`src/rtl/instr_memory_loadable.sv`:
```
// Run-time loadable instruction memory: bytes stream in LSB-first during LOAD; fetch reads have 1-cycle latency.
// Backpressure: fetch_ready drops for the whole load, and fetches made while it is low are dropped, not queued.
module instr_memory_loadable #(
  parameter int                    ADDR_WIDTH = 8,
  parameter int                    DEPTH      = 32,
  parameter int                    DATA_WIDTH = 32,
  parameter logic [DATA_WIDTH-1:0] NOP_WORD   = '0
) (
  input  logic                  clk,
  input  logic                  reset,
  input  logic                  load_start,
  input  logic [7:0]            load_byte,
  input  logic                  load_valid,
  output logic                  load_busy,
  output logic                  load_done,
  output logic [ADDR_WIDTH:0]   load_count,
  input  logic                  fetch_req,
  input  logic [ADDR_WIDTH-1:0] fetch_addr,
  output logic                  fetch_ready,
  output logic [DATA_WIDTH-1:0] instr,
  output logic                  instr_valid,
  output logic                  addr_fault
);

  localparam int BPW    = DATA_WIDTH / 8;
  localparam int BIDX_W = (BPW > 1) ? $clog2(BPW) : 1;
  localparam int MEM_AW = (DEPTH > 1) ? $clog2(DEPTH) : 1;
  localparam logic [BIDX_W-1:0]   LAST_BYTE = BIDX_W'(BPW - 1);
  localparam logic [MEM_AW-1:0]   LAST_WORD = MEM_AW'(DEPTH - 1);
  localparam logic [ADDR_WIDTH:0] DEPTH_W   = (ADDR_WIDTH + 1)'(DEPTH);

  typedef enum logic {RUN = 1'b0, LOAD = 1'b1} state_t;

  state_t                state, state_nxt;
  logic [DATA_WIDTH-1:0] mem [DEPTH];
  logic [DATA_WIDTH-1:0] asm_word;
  logic [DATA_WIDTH-1:0] wr_word;
  logic [MEM_AW-1:0]     ptr;
  logic [BIDX_W-1:0]     byte_idx;
  logic                  start_load;
  logic                  accept;
  logic                  wr_en;
  logic                  done_nxt;
  logic                  fetch_fire;
  logic                  in_range;

  always_ff @(posedge clk) begin
    if (reset) state <= RUN;
    else       state <= state_nxt;
  end

  // Abort (load_start) takes priority over a byte arriving in the same cycle.
  always_comb begin
    state_nxt  = state;
    start_load = 1'b0;
    accept     = 1'b0;
    wr_en      = 1'b0;
    done_nxt   = 1'b0;
    case (state)
      RUN: begin
        if (load_start) begin
          state_nxt  = LOAD;
          start_load = 1'b1;
        end
      end
      LOAD: begin
        if (load_start) begin
          state_nxt = RUN;
          done_nxt  = 1'b1;
        end else if (load_valid) begin
          accept = 1'b1;
          if (byte_idx == LAST_BYTE) begin
            wr_en = 1'b1;
            if (ptr == LAST_WORD) begin
              state_nxt = RUN;
              done_nxt  = 1'b1;
            end
          end
        end
      end
      default: state_nxt = RUN;
    endcase
  end

  always_comb begin
    wr_word                   = asm_word;
    wr_word[DATA_WIDTH-8 +: 8] = load_byte;
  end

  assign load_busy   = (state == LOAD);
  assign fetch_ready = (state == RUN);
  assign fetch_fire  = fetch_req & fetch_ready;
  assign in_range    = ({1'b0, fetch_addr} < DEPTH_W);

  always_ff @(posedge clk) begin
    if (reset) begin
      for (int i = 0; i < DEPTH; i++) mem[i] <= NOP_WORD;
      asm_word    <= '0;
      ptr         <= '0;
      byte_idx    <= '0;
      load_count  <= '0;
      load_done   <= 1'b0;
      instr       <= NOP_WORD;
      instr_valid <= 1'b0;
      addr_fault  <= 1'b0;
    end else begin
      load_done <= done_nxt;
      if (start_load) begin
        asm_word   <= '0;
        ptr        <= '0;
        byte_idx   <= '0;
        load_count <= '0;
      end else if (accept) begin
        if (wr_en) begin
          mem[ptr]   <= wr_word;
          ptr        <= ptr + 1'b1;
          load_count <= load_count + 1'b1;
          byte_idx   <= '0;
          asm_word   <= '0;
        end else begin
          asm_word[8*byte_idx +: 8] <= load_byte;
          byte_idx                  <= byte_idx + 1'b1;
        end
      end
      instr_valid <= fetch_fire;
      addr_fault  <= fetch_fire & ~in_range;
      if (fetch_fire) instr <= in_range ? mem[fetch_addr[MEM_AW-1:0]] : NOP_WORD;
    end
  end

endmodule

```
`config.mk`:
```
export PLATFORM = asap7
export DESIGN_NAME = instr_memory_loadable
export DESIGN_NICKNAME = d
export VERILOG_FILES = /design/src/rtl/instr_memory_loadable.sv
export SDC_FILE = /design/constraint.sdc
export NUM_CORES = 1
export LEC_CHECK = 0
export BUFFER_PORTS_ARGS = -buffer_cell BUFx4_ASAP7_75t_R
export CAP_MARGIN = 20
export CORE_MARGIN = 1.5
export CORE_UTILIZATION = 45
export CORNER = TC
export DETAILED_ROUTE_END_ITERATION = 8
export GPL_TIMING_DRIVEN = 0
export PLACE_DENSITY_LB_ADDON = 0.08
export REMOVE_ABC_BUFFERS = 1
export SLEW_MARGIN = 40
export SYNTH_ARGS = -nofsm -noshare
export SYNTH_HDL_FRONTEND = slang
export SYNTH_SLANG_ARGS = --single-unit
```
`constraint.sdc`:
```
# times in ps, capacitances in fF
create_clock -name clk -period 300 [get_ports clk]
set_clock_uncertainty 15 [all_clocks]
set_input_delay 60 -clock clk [delete_from_list [all_inputs] [get_ports clk]]
set_output_delay 60 -clock clk [all_outputs]
set_load 2 [all_outputs]
```
; ---- Yosys cells after proc, flatten, opt, wreduce, memory -nomap -nowiden
; Memories as Yosys holds them, arrays and structs flattened.
; Cells that the tools add are included.
[word_totals]
regBits = 84
ram_bits = 1024
n_memories = 1
[classes]
add_sub_neg = 4
magnitude_cmp = 1
n_eq_ne = 2
shift = 2
muxes = 32
n_bitwise = 4
n_reduce_logical = 4
[memory_table]
columns = name, depth, word_bits, read_ports, rd_ports_with_merged_regs, write_ports, line_no
row1 = mem, 32, 32, 1, 0, 32, 35  ; logic [DATA_WIDTH-1:0] mem [DEPTH];
[op_table]
columns = op, n
row1 = $mux W32, 3
row2 = $neg A5 Y34, 1
row3 = $shift A8 B34 Y32 const A, 1
row4 = $shiftx A8 B34 Y32, 1
row5 = $bwmux W32, 1
row6 = $reduce_or A32 Y1, 1
row7 = $mux W1, 25
row8 = $add A9 B1 Y9 const B, 1
row9 = $lt A8 B6 Y1 const B, 1
row10 = $add A5 B1 Y5 const B, 1
row11 = $eq A5 B5 Y1 const B, 1
row12 = $mux W5, 1
row13 = $reduce_or A2 Y1, 2
row14 = $add A2 B1 Y2 const B, 1
row15 = $and A1 B1 Y1, 2
row16 = $eq A2 B2 Y1 const B, 1
row17 = $mux W2, 1
row18 = $not A1 Y1, 2
row19 = $pmux W1 S2, 1
row20 = $reduce_and A2 Y1, 1

; ---- Depth between registers and ports, before layout
; Gate-level depths: netlist (run 1).
[depth]
ltp_word = 12
depth_mapped = 9
mapped_depth_nobuf = 6

; ---- Least setup slack after synthesis (run 1)
; OpenSTA, ideal clock, no wires.
[synth_path]
kind = register to register
start = reg state (netlist: load_busy)
end = mem mem[24][25]
arrival_ps = 307.1
path_slack_ps = -40.5
path_stages_with_launch = 8
synth_period_minus_slack_ps = 340.5
path_cell_list = DFFHQNx1 -> OR2x2 -> OR5x1 -> OR3x1 -> NOR2x1 -> BUFx2 -> AO21x1 -> OA21x2
[synth_rtl]
columns = item, line_no
row1 = "start, declared", 34  ; state_t state, state_nxt;
row2 = "start signal, assigned", 49  ; else state <= state_nxt;
row3 = "end, declared", 35

==> results of run 1 <==
==> sequential cells by signal, summed over array words and instances (netlist names) <==
register     flops
byte_idx         2
instr           32
ptr              5
instr_valid      1
load_count       9
asm_word        24
load_done        1
load_busy        1
addr_fault       1
mem           1024
==> cell usage in the layout, fill, tap and decap left out, drive strengths merged, types with 25 or more instances in the layout <==
cell type | netlist | final
AO222 | 25 | 25
NAND2 | 532 | 532
AO32 | 40 | 40
OR2 | 120 | 122
BUF | 651 | 1100
OA21 | 137 | 138
AO221 | 30 | 30
NOR2 | 34 | 34
OR3 | 848 | 848
OR5 | 35 | 35
AND2 | 24 | 46
INV | 414 | 432
OA211 | 320 | 320
OAI22 | 32 | 32
OR4 | 42 | 42
OAI21 | 961 | 961
AO21 | 281 | 281
DFFHQN | 1100 | 1100
AO33 | 49 | 49
AND3 | 91 | 91
==> metrics by stage <==
| stage | util [%] | hold slack [ps] | instance area, um^2 | setup slack [ps] | setup TNS (ps) |
|---|---|---|---|---|---|
| 2_1_floorplan | - | 38.5 | 709 | -375 | -257266 |
| 3_3_place_gp | 43.4 | 39.5 | 727 | -2764 | -1984120 |
| 3_5_place_dp | 47.6 | 39.2 | 797 | -333 | -239646 |
| 4_1_cts | 52.5 | -50.6 | 878 | -84.3 | -54672 |
| 5_1_grt | 56.4 | 1.24 | 943 | -99.1 | -66776 |
| 6_report | 56.4 | 9.23 | 943 | -96.5 | -65326 |
==> power groups by stage <==
stage / combinational (mW) / clock (mW) / sequential [mW]
floorplan: 0.250 / 0 / 4.51
CTS: 0.661 / 3.63 / 4.35
global route: 0.746 / 3.75 / 4.33
detailed placement: 0.564 / 0 / 4.51
finish: 0.730 / 3.64 / 4.34
global placement: 0.723 / 0 / 4.51
==> routing by layer <==
layer	wire length, um	vias to the layer above	share of wire, %	GRT usage (%)
M1	-	21062	-	-
M2	9360	35027	36	34.9
M3	12600	4842	48	27.9
M4	3360	436	13	3.95
M5	642	12	2.5	1.94
M6	14	2	0.054	0
M7	6	-	0.023	0
==> timing repair <==
| action | CTS | global route |
|---|---|---|
| gates cloned | 50 | 72 |
| pin swaps | 177 | 434 |
| hold buffers | 38 | 2 |
| hold endpoints to repair | 276 | 12 |
| gates resized for setup | 348 | 561 |
| setup buffers | 174 | 286 |
| endpoints found under the setup margin | 1128 | 1126 |
==> worst max path at each step <==
stage	start	end	slack (ps)	cells past startpoint
after floorplan	fetch_addr[1]	instr[10]	-375	6
after global placement	fetch_addr[1]	instr[31]	-2764	6
after detailed placement	reset	mem[17][24]	-333	14
after CTS	load_busy	mem[27][13]	-84	8
after global routing	load_busy	mem[25][13]	-99	8
final	load_busy	mem[23][24]	-97	8
==> cells by family after synthesis <==
logic type      after synthesis  synth area share (%)
compound gates             1893                  28.4
simple gates               1737                  20.3
flops                      1100                  42.3
buf+inv                    1065                  8.96
xor+xnor                      3                0.0653
==> worst max-delay path, cell delays in order (launching register included) <==
cell and delay, ps:
DFFHQNx2 77, OR2x2 37, OR4x2 59, NOR2x2 24, BUFx6f 26, AND4x2 54, BUFx6f 29, OR3x1 25
OAI21x1 12
==> final cells by class <==
class / instances / area, um^2
clock buffers: 98 / 27.7
clock inverters: 18 / 1.81
fillers: 7778 / 730
inverters: 414 / 18.8
multi-input cells: 3660 / 380
flip-flops and latches: 1100 / 322
well taps: 378 / 11.0
repair buffers: 1002 / 182
repair inverters: 1 / 0.117
==> summary.md, run 1 <==
| Metric | Value |
|---|---|
| Status | finished, violations left |
| Failing checks | setup timing |
| Bufs on Longest Clock Path | 3 |
| Fmax | 2520 MHz |
| Library cells used by synthesis | 35 |
| WP data required | 384 ps |
| Vias in the first global route | 48021 |
| FF-to-FF End | mem[23][24] |
| Clock transition at the registers of the reported paths | 18 ps |
| Power Dens Cells | 9240 nW/um^2 |
| Die Wd | 44.1 um |
| Vias/cell | 9.20 |
| Initial drt markers | 1580 |
| Final wirelength | 25900 um |
| Hold Path Stages | 4 |
| Pwr Total | 8.71 mW |
| Peak VDD IR | 5.93 mV |
| Pleak | 1180 nW |
| Flops & latches, synth | 1100 |
| Hpwl dp | 14700 um |
| Async SR Flop Fraction | 0% |
| Seq pwr share | 49.9% |
| Worst min-delay path startpoint | fetch_addr[7] |
| Crit path time final | 397 ps |
| Synth area leader | DFFHQNx1 |
| Clock share of power | 41.7% |
| Logic pwr share | 8.4% |
| Period utilization | 132% |
| Standard-cell rows | 151 |
| Core Area | 1670 um^2 |
| Avg Cell Area, Syn | 0.131 um^2 |
| DRT antenna net count | 0 |
| Sequential fraction of the synthesis area | 42.3% |
| Internal power | 6.64 mW |
| Net Switching | 2.07 mW |
| Reg-to-reg setup timing slack | -97 ps |
| CTS root buf | BUFx8 |
| Worst Reg2Reg Path Length in Cells | 8 |
| Final WS setup | -96.5 ps |
| Number of buffers created by CTS | 61 |
| Sw Share | 23.7% |
| ANT cells | 0 |
| Hold Fails Final Rpt | 0 |
| Synthesis Warnings | 1 |
| CP Class | reg2reg |
| Final nets | 6261 |
| Initial Util | 45.3% |
| Die H | 44.1 um |
| Min-delay worst type | in2reg |
| Main area contributors after synthesis | DFFHQNx1, OAI21x1, OR3x1 |
| Largest net degree at the start of global routing | 109 |
| Die area | 1940 um^2 |
| Skew-Pair Late Insertion Delay | 117 ps |
| # DRC | 0 |
| CP endpoint kind | register |
| Count leader, synth | DFFHQNx1 |
| RSZ-0062 raised after global routing | true |
| Mapped Cells | 5798 |
| Worst r2r src | load_busy |
| CTS tree | built |
| 1st-pass router iterations | 5 |
| Input/output buffers | 66 |
| Hold endpoint | addr_fault |
| Drt wl/cell | 3.89 um |
| Grt total ovfl | 0 |
| Max Cap Viol | 0 |
| I/O pins | 67 |
| Worst Tran Pin Value | 230 ps |
| GP Congestion | 0.555 |
| Slew headroom | 28.1% |
| Global-route wire length before repair | 33200 um |
| CTS H-tree lvls | 2 |
| Startpoint class of the critical path | register |
| Finished Layout Cells | 6671 |
| Mapped Area | 759 um^2 |
| Area grow syn2layout | 24.3% |
| Count of final setup violators | 1100 |
| Dominant synthesized flop cell | DFFHQNx1 |
| Fraction of layout cells with a size suffix above 1 | 30.9% |
| Share of the synthesized area in the top cell type | 42.3% |
| Slew Viols, Final | 0 |
| Most instantiated cells after synthesis | DFFHQNx1, OAI21x1, OR3x1 |
| Detailed-route via count | 61381 |
| Worst EP arrival | 481 ps |
| Total clock sinks | 1100 |
| Crit path max fanout | 7 |
| All-Layer GR Usage | 14.1% |
| Post-Place Cells | 5959 |
Note: power is estimated with default switching activity, not from simulation.
==> run 2, diff against run 1 <==
- CELL_PAD_IN_SITES_DETAIL_PLACEMENT: unset -> 0
- CELL_PAD_IN_SITES_GLOBAL_PLACEMENT: unset -> 1
- CORE_MARGIN: 1.5 -> unset
==> summary.md, run 2 (synthesis results as in run 1) <==
| Metric | Value |
|---|---|
| Input/output buffers | 66 |
| Clock transition at the registers of the reported paths | 17 ps |
| Max Cap Viol | 0 |
| GP Congestion | 0.554 |
| Vias/cell | 9.20 |
| ANT cells | 0 |
| Count of final setup violators | 1089 |
| DRT antenna net count | 0 |
| Hold Fails Final Rpt | 0 |
| Bufs on Longest Clock Path | 3 |
| Skew-Pair Late Insertion Delay | 106 ps |
| 1st-pass router iterations | 4 |
| Crit path max fanout | 5 |
| Worst Tran Pin Value | 219 ps |
| Total clock sinks | 1100 |
| Standard-cell rows | 151 |
| CTS root buf | BUFx8 |
| Final nets | 6076 |
| Die H | 43.1 um |
| Max stage delay cell, worst path | DFFHQNx2 |
| Min-delay worst type | in2reg |
| Reg-to-reg setup timing slack | -83 ps |
| Area of the multi-input gates | 378 um^2 |
| Die Wd | 43.1 um |
| Die area | 1850 um^2 |
| Slowest cell delay on critical path | 69 ps |
| # DRC | 0 |
| Drt wl/cell | 3.86 um |
| Status | finished, violations left |
| Fill cells | 8224 |
| All-Layer GR Usage | 14.9% |
| CTS H-tree lvls | 3 |
| Area grow syn2layout | 18.6% |
| WP data required | 382 ps |
| Most frequent cells in the layout | DFFHQNx1, OAI21x1, OR3x1, NAND2x1, INVx1 |
| Most flop-heavy register | mem |
| Startpoint class of the critical path | register |
| I/O pins | 67 |
| Worst Reg2Reg Path Length in Cells | 11 |
| Worst r2r src | load_busy |
| Worst setup path startpoint | load_busy |
| Internal power | 6.42 mW |
| Worst EP arrival | 465 ps |
| Logic pwr share | 8.9% |
| Final Util | 53.9% |
| Hpwl dp | 14400 um |
| Register area | 322 um^2 |
| Seq pwr share | 51.4% |
| Cell Chain, Critical Path | BUFx6f > NOR2x2 > AND4x2 > AND4x2 > BUFx3 > NAND2x2 > BUFx6f > BUFx12f > BUFx12f > AND3x1 > AO21x1 |
| Top flop regs | mem x1024, instr x32, asm_word x24 |
| CP endpoint kind | register |
| CTS tree | built |
| Worst min-delay path startpoint | load_byte[4] |
| Crit path time final | 383 ps |
| Vias in the first global route | 47512 |
| Setup TNS | -56396 ps |
| Peak VDD IR | 7.08 mV |
| Worst setup path endpoint | mem[9][31] |
| Detailed-route via count | 59646 |
| Core Area | 1670 um^2 |
| FF-to-FF End | mem[9][31] |
| Finished Layout Cells | 6480 |
| Fmax | 2610 MHz |
| Power Dens Cells | 9410 nW/um^2 |
| Slew Viols, Final | 0 |
| Max FFs per register | 1024 |
| Grt total ovfl | 0 |
| Period utilization | 128% |
| Pleak | 1050 nW |
| Final WS setup | -83.3 ps |
| Failing checks | setup timing |
| Initial Util | 45.4% |
| Fraction of layout cells with a size suffix above 1 | 28.7% |
| RSZ-0062 raised after global routing | true |
| Final wirelength | 25000 um |
| CP Class | reg2reg |
| Clock share of power | 39.7% |
| Initial drt markers | 1590 |
| Number of buffers created by CTS | 66 |
| Largest net degree at the start of global routing | 98 |
| Net Switching | 2.05 mW |
| Post-Place Cells | 5962 |
| Sw Share | 24.2% |
| Slew headroom | 31.6% |
| Commonest non-fill, non-tap cell in the layout | DFFHQNx1 |
| Global-route wire length before repair | 33000 um |
run 2: cell count changes in the layout (fill, tap and decap cells not counted), moves of 4 or more:
cell | before | now
BUFx12f | 241 | 117
BUFx6f | 290 | 204
BUFx4f | 33 | 74
BUFx2 | 49 | 28
BUFx24 | 43 | 33
BUFx16f | 143 | 152
OR4x1 | 40 | 31
OR4x2 | 2 | 11
AND2x4 | 21 | 13
BUFx12 | 10 | 18
INVx3 | 12 | 7
AND3x4 | 14 | 10
run 2: worst min path at each step:
stage	endpoint	cells past startpoint
6_report	mem[17][28]	3
5_1_grt	mem[19][28]	3
4_1_cts	mem[19][28]	3
3_5_place_dp	mem[31][30]	1
3_3_place_gp	mem[31][26]	1
2_1_floorplan	mem[31][25]	1
run 2: layer usage:
layer	GRT usage (%)	routed length, um
M6	0.0564	18
M5	1.85	364
M4	4.16	3020
M3	29.6	12100
M2	36.9	9570
M7	0	4
run 2: power groups by stage:
| stage | clock, mW | combinational, mW | sequential (mW) |
|---|---|---|---|
| 2_1_floorplan | 0 | 0.250 | 4.51 |
| 3_3_place_gp | 0 | 0.727 | 4.51 |
| 3_5_place_dp | 0 | 0.571 | 4.51 |
| 4_1_cts | 3.35 | 0.662 | 4.36 |
| 5_1_grt | 3.48 | 0.770 | 4.35 |
| 6_report | 3.36 | 0.754 | 4.36 |
run 2: cell type report:
type / instances / area share, %
Multi-Input combinational cell: 3649 / 42.0
Sequential cell: 1100 / 35.7
Timing Repair Buffer: 821 / 16.0
Clock buffer: 105 / 2.80
Inverter: 414 / 2.10
Tap cell: 378 / 1.22
Clock inverter: 10 / 0.100
Timing Repair inverter: 3 / 0.0389
run 2: critical path, delay by kind of cell, from the launching register on:
family	cells	cell delay, ps
AOI/OAI and AO/OA	1	21
buffers and inverters	5	114
DFF	1	69
and+or+nand+nor	5	147
run 2: metrics by stage:
stage / hold slack, ps / setup slack [ps] / power [mW] / instance area (um^2)
2_1_floorplan: 38.5 / -375 / 4.76 / 709
4_1_cts: 0.243 / -75.9 / 8.38 / 875
6_report: 10.7 / -83.3 / 8.47 / 900
5_1_grt: 1.49 / -86.1 / 8.60 / 900
3_5_place_dp: 39.3 / -403 / 5.08 / 798
3_3_place_gp: 39.6 / -2650 / 5.24 / 727
run 2: timing repair:
| item | 4_1_cts | 5_1_grt |
|---|---|---|
| pin swaps | 98 | 172 |
| hold buffers | 16 | 0 |
| hold endpoints to repair | 252 | 0 |
| endpoints found under the setup margin | 1110 | 1104 |
| setup buffers | 196 | 100 |
| gates cloned | 59 | 35 |
| resized for setup | 292 | 147 |
==> run 3, diff against run 2 <==
- RECOVER_POWER: unset -> 50
==> summary.md, run 3 (synthesis results as in run 1) <==
| Metric | Value |
|---|---|
| Status | finished, violations left |
| Failing checks | setup timing |
| 1st-pass router iterations | 4 |
| CP endpoint kind | register |
| Grt total ovfl | 0 |
| Register area | 322 um^2 |
| CTS root buf | BUFx8 |
| Crit path time final | 384 ps |
| ANT cells | 0 |
| Max FFs per register | 1024 |
| Crit path max-delay family | simple AND/OR/NAND/NOR gates |
| Fill cells | 8224 |
| Hold Fails Final Rpt | 0 |
| Slowest cell delay on critical path | 69 ps |
| Fmax | 2600 MHz |
| Worst EP arrival | 466 ps |
| CP Class | reg2reg |
| Pleak | 1050 nW |
| Final WS setup | -84.0 ps |
| Initial drt markers | 1634 |
| Power Dens Cells | 9410 nW/um^2 |
| Hpwl dp | 14400 um |
| Total clock sinks | 1100 |
| Top flop regs | mem x1024, instr x32, asm_word x24 |
| Global-route wire length before repair | 33000 um |
| Area of the multi-input gates | 378 um^2 |
| Setup WS pre-CTS | -403 ps |
| Initial Util | 45.4% |
| Worst Tran Pin Value | 209 ps |
| Final nets | 6076 |
| Worst path bufs/invs | 5 |
| Crit path max fanout | 5 |
| Die H | 43.1 um |
| Detailed-route via count | 59597 |
| Min-delay worst type | in2reg |
| Largest net degree at the start of global routing | 98 |
| Slew headroom | 34.6% |
| CTS tree | built |
| Most frequent cells in the layout | DFFHQNx1, OAI21x1, OR3x1, NAND2x1, INVx1 |
| # DRC | 0 |
| Vias in the first global route | 47512 |
| Final wirelength | 25000 um |
| Vias/cell | 9.20 |
| WP data required | 382 ps |
| Bufs on Longest Clock Path | 3 |
| Period utilization | 128% |
| Cell Chain, Critical Path | BUFx6f > NOR2x2 > AND4x2 > AND4x2 > BUFx3 > NAND2x2 > BUFx6f > BUFx12f > BUFx12f > AND3x1 > AO21x1 |
| Die Wd | 43.1 um |
| Slew Viols, Final | 0 |
| Clock transition at the registers of the reported paths | 17 ps |
| Number of buffers created by CTS | 66 |
| All-Layer GR Usage | 14.9% |
| Peak VDD IR | 7.07 mV |
| Die area | 1850 um^2 |
| Core Area | 1670 um^2 |
| CTS H-tree lvls | 3 |
| Fraction of layout cells with a size suffix above 1 | 28.7% |
| I/O pins | 67 |
| Count of final setup violators | 1098 |
| Drt wl/cell | 3.86 um |
| Startpoint class of the critical path | register |
| DRT antenna net count | 0 |
| Most flop-heavy register | mem |
| Input/output buffers | 66 |
| Area grow syn2layout | 18.5% |
| Pwr Total | 8.46 mW |
| Max Cap Viol | 0 |
| Commonest non-fill, non-tap cell in the layout | DFFHQNx1 |
| GP Congestion | 0.554 |
| Max stage delay cell, worst path | DFFHQNx2 |
| Skew-Pair Late Insertion Delay | 104 ps |
| Standard-cell rows | 151 |
| RSZ-0062 raised after global routing | true |
-- run 3: changes by cell type in the layout (fill, tap and decap cells not counted) --
cell	delta
BUFx2	+5
BUFx3	-2
BUFx16f	-1
BUFx24	-1
BUFx4	-1
INVx11	-1
INVx2	+1
-- run 3: stage by stage --
| step | hold WS [ps] | setup TNS, ps | utilization [%] | area (um^2) | instances |
|---|---|---|---|---|---|
| final | 10.1 | -57715 | 53.8 | 899 | 6480 |
| after CTS | 0.243 | -52840 | 52.3 | 875 | 6346 |
| after global routing | 1.49 | -58514 | 53.8 | 899 | 6480 |
| after floorplan | 38.5 | -257266 | - | 709 | 5147 |
| after detailed placement | 39.3 | -295774 | 47.7 | 798 | 5962 |
| after global placement | 39.6 | -1977640 | 43.5 | 727 | 5591 |
-- run 3: cell type report --
| type | count | area share, % |
|---|---|---|
| multi-input combinational | 3649 | 42.1 |
| sequential | 1100 | 35.8 |
| timing repair buffer | 821 | 15.9 |
| clock buffer | 105 | 2.80 |
| inverter | 414 | 2.09 |
| tap | 378 | 1.23 |
| clock inverter | 10 | 0.101 |
| timing repair inverter | 3 | 0.0389 |
-- run 3: worst paths after layout --
check                                   from          end  slack, ps  depth (start not counted)
worst max-delay path               load_busy   mem[9][31]        -84                         11
worst min-delay path            load_byte[4]  mem[17][28]         10                          3
worst max register to register     load_busy   mem[9][31]        -84                         11
worst min register to register   mem[31][26]  mem[31][26]         39                          1
-- run 3: report_power, final --
| group | internal, mW | switching (mW) |
|---|---|---|
| clock | 1.74 | 1.62 |
| combinational | 0.326 | 0.424 |
| sequential | 4.35 | 0.00271 |
-- run 3: worst register-to-register path, stage by stage, from the launching register on --
cell      delay, ps
DFFHQNx2         69
BUFx6f           27
NOR2x2           14
AND4x2           51
AND4x2           57
BUFx3            28
NAND2x2          12
BUFx6f           24
BUFx12f          19
BUFx12f          24
AND3x1           19
AO21x1           21
-- run 3: layer usage --
metal,routed length [um],GRT usage [%],part of all wire [%]
M7,4,0,0.016
M6,18,0.0564,0.072
M3,12100,29.6,48
M5,358,1.85,1.4
M4,3010,4.16,12
M2,9580,36.9,38
-- run 3: timing repair --
item / CTS / global route
resized for setup: 292 / 147
hold buffers: 16 / 0
pin swaps: 98 / 172
endpoints found under the hold margin: 252 / 0
cloned: 59 / 35
setup buffers: 196 / 100
setup endpoints to repair: 1110 / 1104
